<file path="src/rtl/int_sched_pkg.sv">
// int_sched_pkg: shared constants, source/state encodings and helpers for interrupt_scheduler.
package int_sched_pkg;
  typedef enum logic [2:0] {SRC_EX0, SRC_TF0, SRC_EX1, SRC_TF1, SRC_SER} src_e;
  typedef enum logic [1:0] {ST_IDLE, ST_PEND, ST_HOLD} state_e;
  localparam int NSRC = 5;
  localparam logic LVL_LOW = 1'b0;
  localparam logic LVL_HIGH = 1'b1;
  localparam logic [7:0] VEC_EX0 = 8'h03;
  localparam logic [7:0] VEC_TF0 = 8'h0B;
  localparam logic [7:0] VEC_EX1 = 8'h13;
  localparam logic [7:0] VEC_TF1 = 8'h1B;
  localparam logic [7:0] VEC_SER = 8'h23;
  function automatic logic [7:0] vec_of(src_e s);
    return s == SRC_EX0 ? VEC_EX0 : s == SRC_TF0 ? VEC_TF0 : s == SRC_EX1 ? VEC_EX1 :
           s == SRC_TF1 ? VEC_TF1 : VEC_SER;
  endfunction
  // Lowest set index wins, giving EX0 > TF0 > EX1 > TF1 > SER.
  function automatic src_e first_src(logic [NSRC-1:0] m);
    src_e r;
    r = SRC_SER;
    for (int i = NSRC - 1; i >= 0; i--)
      if (m[i]) r = src_e'(3'(i));
    return r;
  endfunction
endpackage

</file>
<file path="src/rtl/ext_int_latch.sv">
// ext_int_latch: IE flag for one external pin; edge capture only when INT_SCHED_EXT_EDGE_EN is defined.
module ext_int_latch (
  input  logic clock,
  input  logic reset,
  input  logic it,
  input  logic ext_n,
  input  logic clr,
  output logic flag
);
`ifdef INT_SCHED_EXT_EDGE_EN
  logic ext_n_q, edge_q;
  always_ff @(posedge clock) begin
    if (!reset) begin
      ext_n_q <= 1'b1;
      edge_q <= 1'b0;
    end else begin
      ext_n_q <= ext_n;
      edge_q <= (ext_n_q && !ext_n) ? 1'b1 : clr ? 1'b0 : edge_q;
    end
  end
  assign flag = it ? edge_q : ~ext_n;
`else
  logic unused;
  assign unused = &{1'b0, clock, reset, it, clr};
  assign flag = ~ext_n;
`endif
endmodule

</file>
<file path="src/rtl/interrupt_scheduler.sv">
// interrupt_scheduler: 8051 five-source two-level interrupt scheduler; INT_SCHED_EXT_EDGE_EN enables edge-triggered external pins.
module interrupt_scheduler
  import int_sched_pkg::*;
(
  input  logic       clock,
  input  logic       reset,
  input  logic [7:0] ie,
  input  logic [4:0] ip,
  input  logic       it0,
  input  logic       it1,
  input  logic       ext0_n,
  input  logic       ext1_n,
  input  logic       tf0,
  input  logic       tf1,
  input  logic       ser_flag,
  input  logic       int_ack,
  input  logic       reti,
  output logic       int_req,
  output logic [7:0] int_vec,
  output logic       tf0_clr,
  output logic       tf1_clr,
  output logic       ie0_clr,
  output logic       ie1_clr,
  output logic [1:0] in_service
);
  logic ie0_flag, ie1_flag;
  ext_int_latch u_ext0 (.clock(clock), .reset(reset), .it(it0), .ext_n(ext0_n), .clr(ie0_clr), .flag(ie0_flag));
  ext_int_latch u_ext1 (.clock(clock), .reset(reset), .it(it1), .ext_n(ext1_n), .clr(ie1_clr), .flag(ie1_flag));
  state_e state;
  src_e src_q, cand_src;
  logic lvl_q, cand_lvl, cand_ok, reti_ok, ack_ok;
  logic [NSRC-1:0] flags, elig, hi, lo;
  logic [1:0] clr_mask, set_mask, ie_clr_d;
  assign flags = {ser_flag, tf1, ie1_flag, tf0, ie0_flag};
  assign elig = ie[7] ? flags & ie[4:0] : '0;
  assign hi = elig & ip;
  assign lo = elig & ~ip;
  assign cand_lvl = |hi;
  assign cand_src = first_src(cand_lvl ? hi : lo);
  assign cand_ok = |elig && (cand_lvl ? !in_service[1] : in_service == 2'b00);
  assign reti_ok = reti && |in_service;
  assign ack_ok = int_ack && state == ST_PEND;
  // RETI retires the most recent (highest) level; a same-cycle ack re-sets its own level afterwards.
  assign clr_mask = !reti_ok ? 2'b00 : in_service[1] ? 2'b10 : 2'b01;
  assign set_mask = !ack_ok ? 2'b00 : lvl_q ? 2'b10 : 2'b01;
`ifdef INT_SCHED_EXT_EDGE_EN
  assign ie_clr_d = {ack_ok && src_q == SRC_EX1 && it1, ack_ok && src_q == SRC_EX0 && it0};
`else
  assign ie_clr_d = 2'b00;
`endif
  always_ff @(posedge clock) begin
    if (!reset) begin
      state <= ST_IDLE;
      int_req <= 1'b0;
      int_vec <= 8'h00;
      src_q <= SRC_EX0;
      lvl_q <= LVL_LOW;
      in_service <= 2'b00;
      tf0_clr <= 1'b0;
      tf1_clr <= 1'b0;
      ie0_clr <= 1'b0;
      ie1_clr <= 1'b0;
    end else begin
      in_service <= (in_service & ~clr_mask) | set_mask;
      tf0_clr <= ack_ok && src_q == SRC_TF0;
      tf1_clr <= ack_ok && src_q == SRC_TF1;
      ie0_clr <= ie_clr_d[0];
      ie1_clr <= ie_clr_d[1];
      case (state)
        ST_IDLE:
          if (reti_ok) state <= ST_HOLD;
          else if (cand_ok) begin
            state <= ST_PEND;
            int_req <= 1'b1;
            int_vec <= vec_of(cand_src);
            src_q <= cand_src;
            lvl_q <= cand_lvl;
          end
        ST_PEND:
          if (ack_ok || !ie[7]) begin
            state <= ST_IDLE;
            int_req <= 1'b0;
          end
        ST_HOLD: state <= reti_ok ? ST_HOLD : ST_IDLE;
        default: state <= ST_IDLE;
      endcase
    end
  end
endmodule
</file>
<file path="config.mk">
export PLATFORM = ihp-sg13g2
export DESIGN_NAME = interrupt_scheduler
export DESIGN_NICKNAME = d
export VERILOG_FILES = /design/src/rtl/int_sched_pkg.sv /design/src/rtl/ext_int_latch.sv /design/src/rtl/interrupt_scheduler.sv
export SDC_FILE = /design/constraint.sdc
export NUM_CORES = 1
export LEC_CHECK = 0
export ABC_AREA = 1
export ABC_CLOCK_PERIOD_IN_PS = 1100
export BUFFER_PORTS_ARGS = -buffer_cell sg13g2_buf_2
export CAP_MARGIN = 20
export CORE_AREA = 17 17 80 83
export DETAILED_ROUTE_END_ITERATION = 7
export DIE_AREA = 0 0 97 100
export GPL_TIMING_DRIVEN = 1
export SLEW_MARGIN = 40
export SYNTH_ARGS = -nofsm -noshare
export SYNTH_HDL_FRONTEND = slang
export SYNTH_SLANG_ARGS = --single-unit
</file>
<file path="constraint.sdc">
create_clock -name clock -period 1.1 [get_ports clock]
set_clock_uncertainty 0.2 [all_clocks]
set_input_delay 0.165 -clock clock [delete_from_list [all_inputs] [get_ports clock]]
set_output_delay 0.165 -clock clock [all_outputs]
set_load 0.005 [all_outputs]
</file>
* Yosys cells after proc, flatten, opt, wreduce, memory -nomap -nowiden *
Cells that the tools add are included.

storage, ports and cells
  bits of input ports = 24
  register bits after elaboration = 19
  output and inout port bits = 15
  word-level logic and storage cells = 71

operators by class
  reductions and logical operators = 18
  equal/unequal tests = 11
  muxes and demuxes = 24
  bitwise gates (word level) = 10

operators by type and width
  cell                  count
  $mux W6               4
  $mux W2               8
  $mux W3               4
  $and A5 B5 Y5         2
  $reduce_or A5 Y1      2
  $eq A3 B2 Y1 const B  3
  $eq A3 B1 Y1 const B  2
  $pmux W2 S3           1
  $logic_and A1 B1 Y1   5
  $mux W5               1
  $and A4 B4 Y4         1
  $logic_not A2 Y1      2
  $mux W1               4
  $mux W4               1
  $ne A2 B2 Y1 const B  2
  $not A4 Y4            1
  $reduce_and A4 Y1     1
  $logic_not A3 Y1      1
  $ne A3 B3 Y1 const B  1
  $not A1 Y1            3
  $reduce_and A3 Y1     1
  $and A2 B2 Y2         1
  $eq A2 B1 Y1 const B  1
  $eq A2 B2 Y1 const B  1
  other kinds (9)       10

* Depth between registers and ports, before layout *
Gate-level depths: netlist of run 1.

  word-level depth = 15
  depth in mapped cells = 11
  depth with buffers taken out = 11

* Hierarchy *
Synthesis of run 1 repeated with hierarchy kept, for this count alone.

unflattened totals
  cells, all modules = 105
  area total of the unflattened synthesis = 1,371.7 µm²

modules (own cells, without submodules)
  module               instances  area each (µm²)  seq. area each (µm²)  cells each
  interrupt_scheduler  1          1,357.2          587.9                 103
  ext_int_latch        2          7.3              0.0                   1

* Worst setup path after synthesis of run 1 *
Ideal clock, no wire load.

  path type = input to register
  start = input ie[1]
  end = register src_q[1]
  data required time = 0.780 ns
  setup time = 0.120 ns
  path buffers = 1
  arrival = 0.822 ns
  stages on the path = 10
  setup slack = -0.042 ns
  cell sequence = nor2b_2 -> nand2_2 -> nand3_1 -> nor2_2 -> nand2_1 -> nand3_1 -> buf_4 -> inv_4 -> o21ai_1 -> nor2_1

between the ends
  longest elaborated chain between the ends = 9
  elaborated cells between the ends (all ways) = 14
  classes of those cells = 7 x mux; 3 x bitwise; 4 x reduce/logical

RTL lines
  item                   RTL line                   text
  from (decl)            interrupt_scheduler.sv:7   input logic [7:0] ie,
  $and A5 B5 Y5 (*)      interrupt_scheduler.sv:35  assign elig = ie[7] ? flags & ie[4:0] : '0;
  $mux W5 (*)            interrupt_scheduler.sv:35
  $and A5 B5 Y5          interrupt_scheduler.sv:36  assign hi = elig & ip;
  $reduce_or A5 Y1       interrupt_scheduler.sv:38  assign cand_lvl = |hi;
  $mux W4                interrupt_scheduler.sv:39  assign cand_src = first_src(cand_lvl ? hi : lo);
  $mux W3 (4 in series)  int_sched_pkg.sv:22        if (m[i]) r = src_e'(3'(i));
  to (signal assigned)   interrupt_scheduler.sv:76  src_q <= cand_src;
  to (decl)              interrupt_scheduler.sv:30  src_e src_q, cand_src;

Every way passes the cells marked *; elsewhere a longest branch is shown, timed or not.
A chain may end at the register's enable or synchronous reset.

* Worst setup path in the final report of run 1 *
  start = input ie[3]
  end = register src_q[0]

Same word-level chain as after synthesis.

==> key figures, run 1 <==
Worst setup path
  • Max incr delay on CP: about 0.10 ns
  • Cell Chain, Critical Path: buf_2 > nand3_1 > nor2b_1 > inv_2 > buf_1 > buf_1 > buf_1 > buf_1 > nand2_2 > nand2_1 > nand2_1 > nand2_2 > a21oi_2
  • Crit path kind: input pin to flip-flop
  • Worst r2r src: in_service[0]$_SDFF_PN0_
  • Most used cell, CP: buf_1
  • Worst Setup SP: ie[3]
  • WP data required: ~0.95 ns
  • Critical Path End Type: flip-flop
  • Startpoint Class: input pin
  • Critical path's slowest cell: nor2b_1
  • Top delay family on crit path: simple AND/OR/NAND/NOR gates
  • Crit path max fanout: 3
  • Critical path data arrival time: roughly 1 ns
  • R2R Setup Slk: -0.03 ns
  • WP buf/inv: 6

Route
  • DR pass1 iterations: 4
  • Routed Antenna Nets: 0
  • Total number of vias: 835
  • Post-Route WL: about 3400 um
  • Wire per inst: approximately 19 um
  • Vias/cell: between 4 and 5
  • DRC viols: 0
  • Initial DRC count: around 50

Synth
  • Sequential fraction of the synthesis area: roughly 43%
  • Post-synthesis compound-gate area fraction: 8.72%
  • YS warnings: 1
  • Post-synthesis xor/xnor area fraction: 0%
  • Cells after synthesis: 107
  • Yosys reg bits: 12
  • Post-synthesis simple-gate area fraction: 36.5%
  • Syn Area/Cell: around 13 sq um
  • Cell Area, Synth: approximately 0.0014 sq mm
  • Largest family of logic cells by synthesized area: simple AND/OR/NAND/NOR gates
  • Multiplexer share of the synthesized area: 0%
  • Synth cell types: 20

Timing
  • Fmax: between 800 and 900 MHz
  • Final Slew Violations: 0
  • Setup TNS: -0.220 ns
  • Period utilization: 106%
  • Final worst slack: -0.0605 ns
  • Max-fanout violation count: 0
  • Worst-margin pin slew: around 0.13 ns
  • Post-layout min period: 1.16 ns
  • Final Hold Fails: 0
  • RSZ-0062 raised after global routing: true
  • Rel. slew slack: around 95%
  • Final setup viols: 7

Placed design
  • Detailed Place HPWL: between 2000 and 3000 um
  • Placed inst area: 0.00185 sq mm
  • Placed cells: between 150 and 200
  • Count of input and output buffers: 29
  • Placer Congestion: 0.454

Hold path
  • HP Start: reti
  • Hold crit path type: input pin to flip-flop

Run status
  • Status: finished with violations
  • Violated checks: negative setup slack

GRT
  • GRT overflow: 0
  • Initial antenna violation count: 0
  • Global-route wire length before repair: 5340 um
  • Largest net degree at the start of global routing: 8
  • Vias in the first global route: 845
  • Total GRT Usage: under 10%

Clock network
  • Clock transition at path regs: about 0.070 ns
  • Clock Latency Late Sink: roughly 0.17 ns
  • Clock Path Buffers: 2
  • Max H-tree Level: 1
  • Clock Sinks: 12
  • Root Buffer: buf_2
  • CTS tree: done
  • CTS Buf Count: 3

Floorplan
  • I/O pin cnt: 39
  • Tap Count: 0
  • Initial core utilization: between 30 and 40%
  • DIE HEIGHT: 100 um
  • # rows: 16
  • Total core area: ~0.0038 sq mm
  • Die area: between 0.009 and 0.01 sq mm
  • Die X: 97 um

Cells and area
  • Fill cells: ~240
  • # diodes: 0
  • Design area: 0.00214 sq mm
  • Area Growth Syn to Fin: 55.7%
  • Final-stage net count: about 210
  • Layout Cells excl Fill: 182
  • Share of cells above drive strength 1: between 30% and 40%

Flow run
  • Max-cap violations: 0

Pwr
  • P_leak: approximately 110 nW
  • Power Density: between 400 and 500 mW/mm^2
  • VDD IR max: roughly 1.6 mV
## per-layer routing
layer	vias to the layer above	track usage (%)	wire, um
Metal2	348	15.6	2230
Metal4	0	0	55
Metal5	-	0	0
Metal3	14	6.30	1140
Metal1	473	-	-
## cell type report
| class | count | area (sq um) | share of cell area [%] |
|---|---|---|---|
| multi-input cells | 70 | 708 | 33.1 |
| flip-flops and latches | 12 | 591 | 27.7 |
| repair buffers | 64 | 581 | 27.1 |
| tie cells | 17 | 123 | 5.77 |
| inverters | 16 | 109 | 5.09 |
| clock buffers | 3 | 27.2 | 1.27 |
## timing repair
action                     in CTS  in global routing
pin swaps                       7                 11
hold endpoints to repair        2                  2
setup buffers                   4                 10
hold buffers                    2                  1
setup endpoints to repair       7                  8
resized for setup              15                 15
## logic make-up (layout without fill, tap and decap cells)
logic type             count (synthesis)  after routing
DFF                                   12             12
other                                  2             17
and+or+nand+nor                       57             57
AOI/OAI and AO/OA                     13             13
buffers and inverters                 23             83
## per-stage QoR
step | setup slack [ns] | power, W | util (%) | hold WS [ns]
after floorplan | -0.0421 | 0.000754 | - | 0.0506
after global placement | -0.255 | 0.000839 | 49.0 | 0.0817
after detailed placement | -0.286 | 0.000843 | 49.0 | 0.0891
after CTS | -0.0318 | 0.000996 | 53.1 | 0.00264
after global routing | -0.172 | 0.00108 | 56.7 | 0.0306
final | -0.0605 | 0.00103 | 56.7 | 0.00999
## cell usage in the layout (no fill, tap or decap), drive strengths merged, types with 5 or more instances in the layout
cell type and n:
nor2 13, a21oi 9, tiehi 12, nor3 6, nor2b 6, inv 16
buf 64, tielo 5, nand2 22, nand3 6, dfrbpq 12
## tightest hold or removal path: stages
cell and delay [ns]:
buf_2 0.06, nand2_1 0.05, nand3_1 0.04, o21ai_1 0.04
## final timing paths
path,end,cells after the start
worst min register to register,tf0_clr$_SDFF_PN0_,1
worst max register to register,src_q[1]$_SDFFE_PN0P_,8
worst min-delay path,in_service[0]$_SDFF_PN0_,4
worst max-delay path,src_q[0]$_SDFFE_PN0P_,13
## where the power goes
part           switching [W]  internal, W  total, W
combinational       0.000122     0.000123  0.000245
clock              0.0000864    0.0000546  0.000141
sequential         0.0000153     0.000631  0.000646
## registers in the layout (all words and copies together) (netlist names)
name	cells
int_req	1
state	2
tf0_clr	1
tf1_clr	1
int_vec	1
src_q	3
lvl_q	1
in_service	2
## Yosys cell counts
| master | n | area (sq um) |
|---|---|---|
| tielo | 1 | 7.26 |
| dfrbpq_1 | 12 | 588 |
| nor2_2 | 3 | 32.7 |
| and3_1 | 1 | 12.7 |
| inv_4 | 1 | 10.9 |
| nand3_1 | 6 | 54.4 |
| buf_4 | 1 | 14.5 |
| a22oi_1 | 1 | 10.8 |
| a21oi_1 | 9 | 81.6 |
| nand2_2 | 7 | 76.2 |
| o21ai_1 | 3 | 27.2 |
| nor3_1 | 6 | 54.4 |
| tiehi | 1 | 7.26 |
| nor2b_2 | 2 | 25.4 |
| buf_1 | 6 | 43.5 |
| nor2_1 | 10 | 72.6 |
| nand2b_1 | 3 | 27.2 |
| nand2_1 | 15 | 109 |
| inv_1 | 15 | 81.6 |
| nor2b_1 | 4 | 36.3 |
No activity file was read; power rests on OpenSTA's default activity.
==> run 2: changes to the inputs <==
--- a/config.mk
+++ b/config.mk
@@ -7,5 +7,5 @@
 export LEC_CHECK = 0
 export ABC_AREA = 1
-export ABC_CLOCK_PERIOD_IN_PS = 1100
+export ABC_CLOCK_PERIOD_IN_PS = 1300
 export BUFFER_PORTS_ARGS = -buffer_cell sg13g2_buf_2
 export CAP_MARGIN = 20
==> constraint.sdc (replaced) <==
create_clock -name clock -period 1.3 [get_ports clock]
set_clock_uncertainty 0.2 [all_clocks]
set_input_delay 0.195 -clock clock [delete_from_list [all_inputs] [get_ports clock]]
set_output_delay 0.195 -clock clock [all_outputs]
set_load 0.1 [all_outputs]
==> run 2 against run 1 <==
- the run now ends clean
- cell area down 11%
- die area unchanged
- largest power group unchanged
- global-route usage decreased by 0.67 points
- count of clock-buffer cells in the layout grew 1
- non-clock buffer count is 17 lower
- critical endpoint is now src_q[2]$_SDFFE_PN0P_
==> key figures, run 2 (synthesized netlist as in run 1, its figures left out) <==
Worst setup path
  • Critical path's slowest cell: nor2b_1
  • Startpoint Class: input pin
  • Most used cell, CP: nor2b_1
  • R2R depth: 8 (unchanged)
  • Top delay family on crit path: simple AND/OR/NAND/NOR gates
  • Critical path data arrival time: 1.04 ns (+0.03 ns)
  • Cell Chain, Critical Path: buf_4 > nand2_2 > nor2b_2 > nand2_1 > nand3_1 > buf_1 > nor3_1 > nor2b_1 > nor2b_1 > a21oi_1 > nor2_1
  • R2R Setup Slk: 0.12 ns (+0.15 ns)
  • WP data required: 1.16 ns (+0.21 ns)
  • WP buf/inv: 2 (-4)
  • Crit path max fanout: 6 (+3)
  • Crit path kind: input pin to flip-flop
  • Max incr delay on CP: 0.14 ns (+0.04 ns)
  • Critical Path End Type: flip-flop
  • Number of stages on the worst setup path: 11 (-2)

GRT
  • Vias in the first global route: 767 (-9.2%)
  • Global-route wire length before repair: 4670 um (-13%)
  • Total GRT Usage: 4.45% (-0.67 points)
  • Initial antenna violation count: 0 (unchanged)
  • GRT overflow: 0 (unchanged)
  • Largest net degree at the start of global routing: 9 (+1)

Placed design
  • Placer Congestion: 0.458 (+0.81%)
  • Detailed Place HPWL: 2510 um (-5.1%)
  • Count of input and output buffers: 29 (unchanged)

Clock network
  • Clock Latency Late Sink: 0.17 ns (about the same)
  • Clock Sinks: 12 (unchanged)
  • Max H-tree Level: 1 (unchanged)
  • Clock transition at path regs: 0.07 ns (about the same)
  • Hold bufs inserted after CTS: 0 (-2)
  • Root Buffer: buf_2
  • CTS Buf Count: 3 (unchanged)
  • Clock Path Buffers: 2 (unchanged)
  • CTS tree: done

Route
  • DR pass1 iterations: 4 (unchanged)
  • Metal3 Wirelength: 1040 um (-9.0%)
  • Metal4 WL: 39 um (-29%)
  • Total number of vias: 767 (-8.1%)
  • DRC viols: 0 (unchanged)
  • Vias/cell: 4.62 (+0.71%)
  • Wire per inst: 17.7 um (-6.1%)
  • DRT Metal2 WL: 1860 um (-17%)
  • Initial DRC count: 76 (+55%)
  • Routed Antenna Nets: 0 (unchanged)
  • Post-Route WL: 2940 um (-14%)

Cells and area
  • Final Util: 50.2% (-6.4 points)
  • Regs by FF count: src_q (3), in_service (2), state (2)
  • # diodes: 0 (unchanged)
  • Most common cell after layout, fill and taps aside: buf_2
  • Final-stage net count: 191 (-8.2%)
  • Top reg by flops: src_q
  • Most frequent cells in the layout: buf_2 (31), buf_1 (18), inv_1 (15), nand2_1 (14), tiehi (12)
  • Share of cells above drive strength 1: 31.3% (-8.2 points)
  • Area of the multi-input gates: 639 sq um (-9.7%)
  • Largest register FFs: 3 (unchanged)
  • Area Growth Syn to Fin: 38.0%
  • Fill cells: 243 (-0.41%)
  • Register area: 591 sq um (unchanged)

Pwr
  • P_leak: 123 nW (+12%)
  • Design Power: 0.000964 W (-6.6%)
  • VDD IR max: 2.99 mV (+82%)
  • Power Density: 508 mW/mm^2 (+5.3%)

Floorplan
  • Tap Count: 0 (unchanged)
  • Die area: 0.00970 sq mm (unchanged)
  • Total core area: 0.00377 sq mm (unchanged)
  • Initial core utilization: 36.4% (unchanged)
  • DIE HEIGHT: 100 um (unchanged)
  • Die X: 97 um (unchanged)
  • I/O pin cnt: 39 (unchanged)
  • # rows: 16 (unchanged)

Timing
  • Worst-margin pin slew: 0.218 ns (+0.0877 ns)
  • Min Hold Slack: 0.0291 ns (+0.0192 ns)
  • Final Slew Violations: 0 (unchanged)
  • Rel. slew slack: 91.3% (-3.5 points)
  • Fmax: 844 MHz
  • RSZ-0062 raised after global routing: false
  • Final setup viols: 0 (-7)
  • Post-layout min period: between 1 and 1.5 ns
  • Period utilization: about nine tenths
  • Max-fanout violation count: 0 (unchanged)
  • Final Hold Fails: 0 (unchanged)

Hold path
  • Hold Path Stages: 3 (-1)
  • Hold crit path type: input pin to flip-flop

Flow run
  • Max-cap violations: 0 (unchanged)

Run status
  • Status: finished clean
==> run 2: cell types whose count changed in the layout (fill, tap and decap cells not counted), sizes merged <==
cell and change:
dlygate4sd3 -3, buf -13
==> run 2: repair_timing <==
| item | in CTS | in global routing |
|---|---|---|
| setup buffers | 0 | 4 |
| gates resized for setup | 0 | 5 |
| setup endpoints to repair | 0 | 5 |
==> run 2: power breakdown <==
| group | total, W | internal [W] | switching, W |
|---|---|---|---|
| Combinational | 0.000285 | 0.0000842 | 0.000200 |
| Sequential | 0.000545 | 0.000533 | 0.0000125 |
| Clock | 0.000134 | 0.0000549 | 0.0000786 |
==> run 2: final timing paths <==
kind | start | end
worst min register to register | src_q[1]$_SDFFE_PN0P_ | tf0_clr$_SDFF_PN0_
worst max-delay path | ie[7] | src_q[2]$_SDFFE_PN0P_
worst max register to register | in_service[1]$_SDFF_PN0_ | src_q[2]$_SDFFE_PN0P_
worst min-delay path | reset | src_q[0]$_SDFFE_PN0P_
==> run 2: worst register-to-register path: cells and delay by family (launching register included) <==
family | cells | stage delay, ns
and+or+nand+nor | 3 | 0.31
DFF | 1 | 0.22
buffers and inverters | 3 | 0.19
AOI/OAI and AO/OA | 2 | 0.14
==> run 2: final cells by class <==
cell class | count | share of cell area (%)
tie cells | 17 | 6.51
repair buffers | 47 | 21.9
flip-flops and latches | 12 | 31.2
multi-input cells | 70 | 33.7
clock buffers | 4 | 1.82
inverters | 16 | 4.88
==> run 2: routing by layer <==
metal | vias up | global-route usage, % | part of all wire, %
Metal1 | 439 | - | -
Metal2 | 316 | 13.3 | 63
Metal3 | 12 | 5.66 | 35
Metal4 | 0 | 0 | 1.3
Metal5 | - | 0 | 0
==> run 2: metrics by stage <==
step           TNS, ns  setup slack (ns)  instances  area (sq um)
2_1_floorplan        0            0.0350        122          1490
3_3_place_gp    -0.248           -0.0539        158          1810
3_5_place_dp    -0.411           -0.0927        158          1810
4_1_cts              0            0.0910        162          1840
5_1_grt              0           0.00397        166          1900
6_report             0             0.116        166          1900
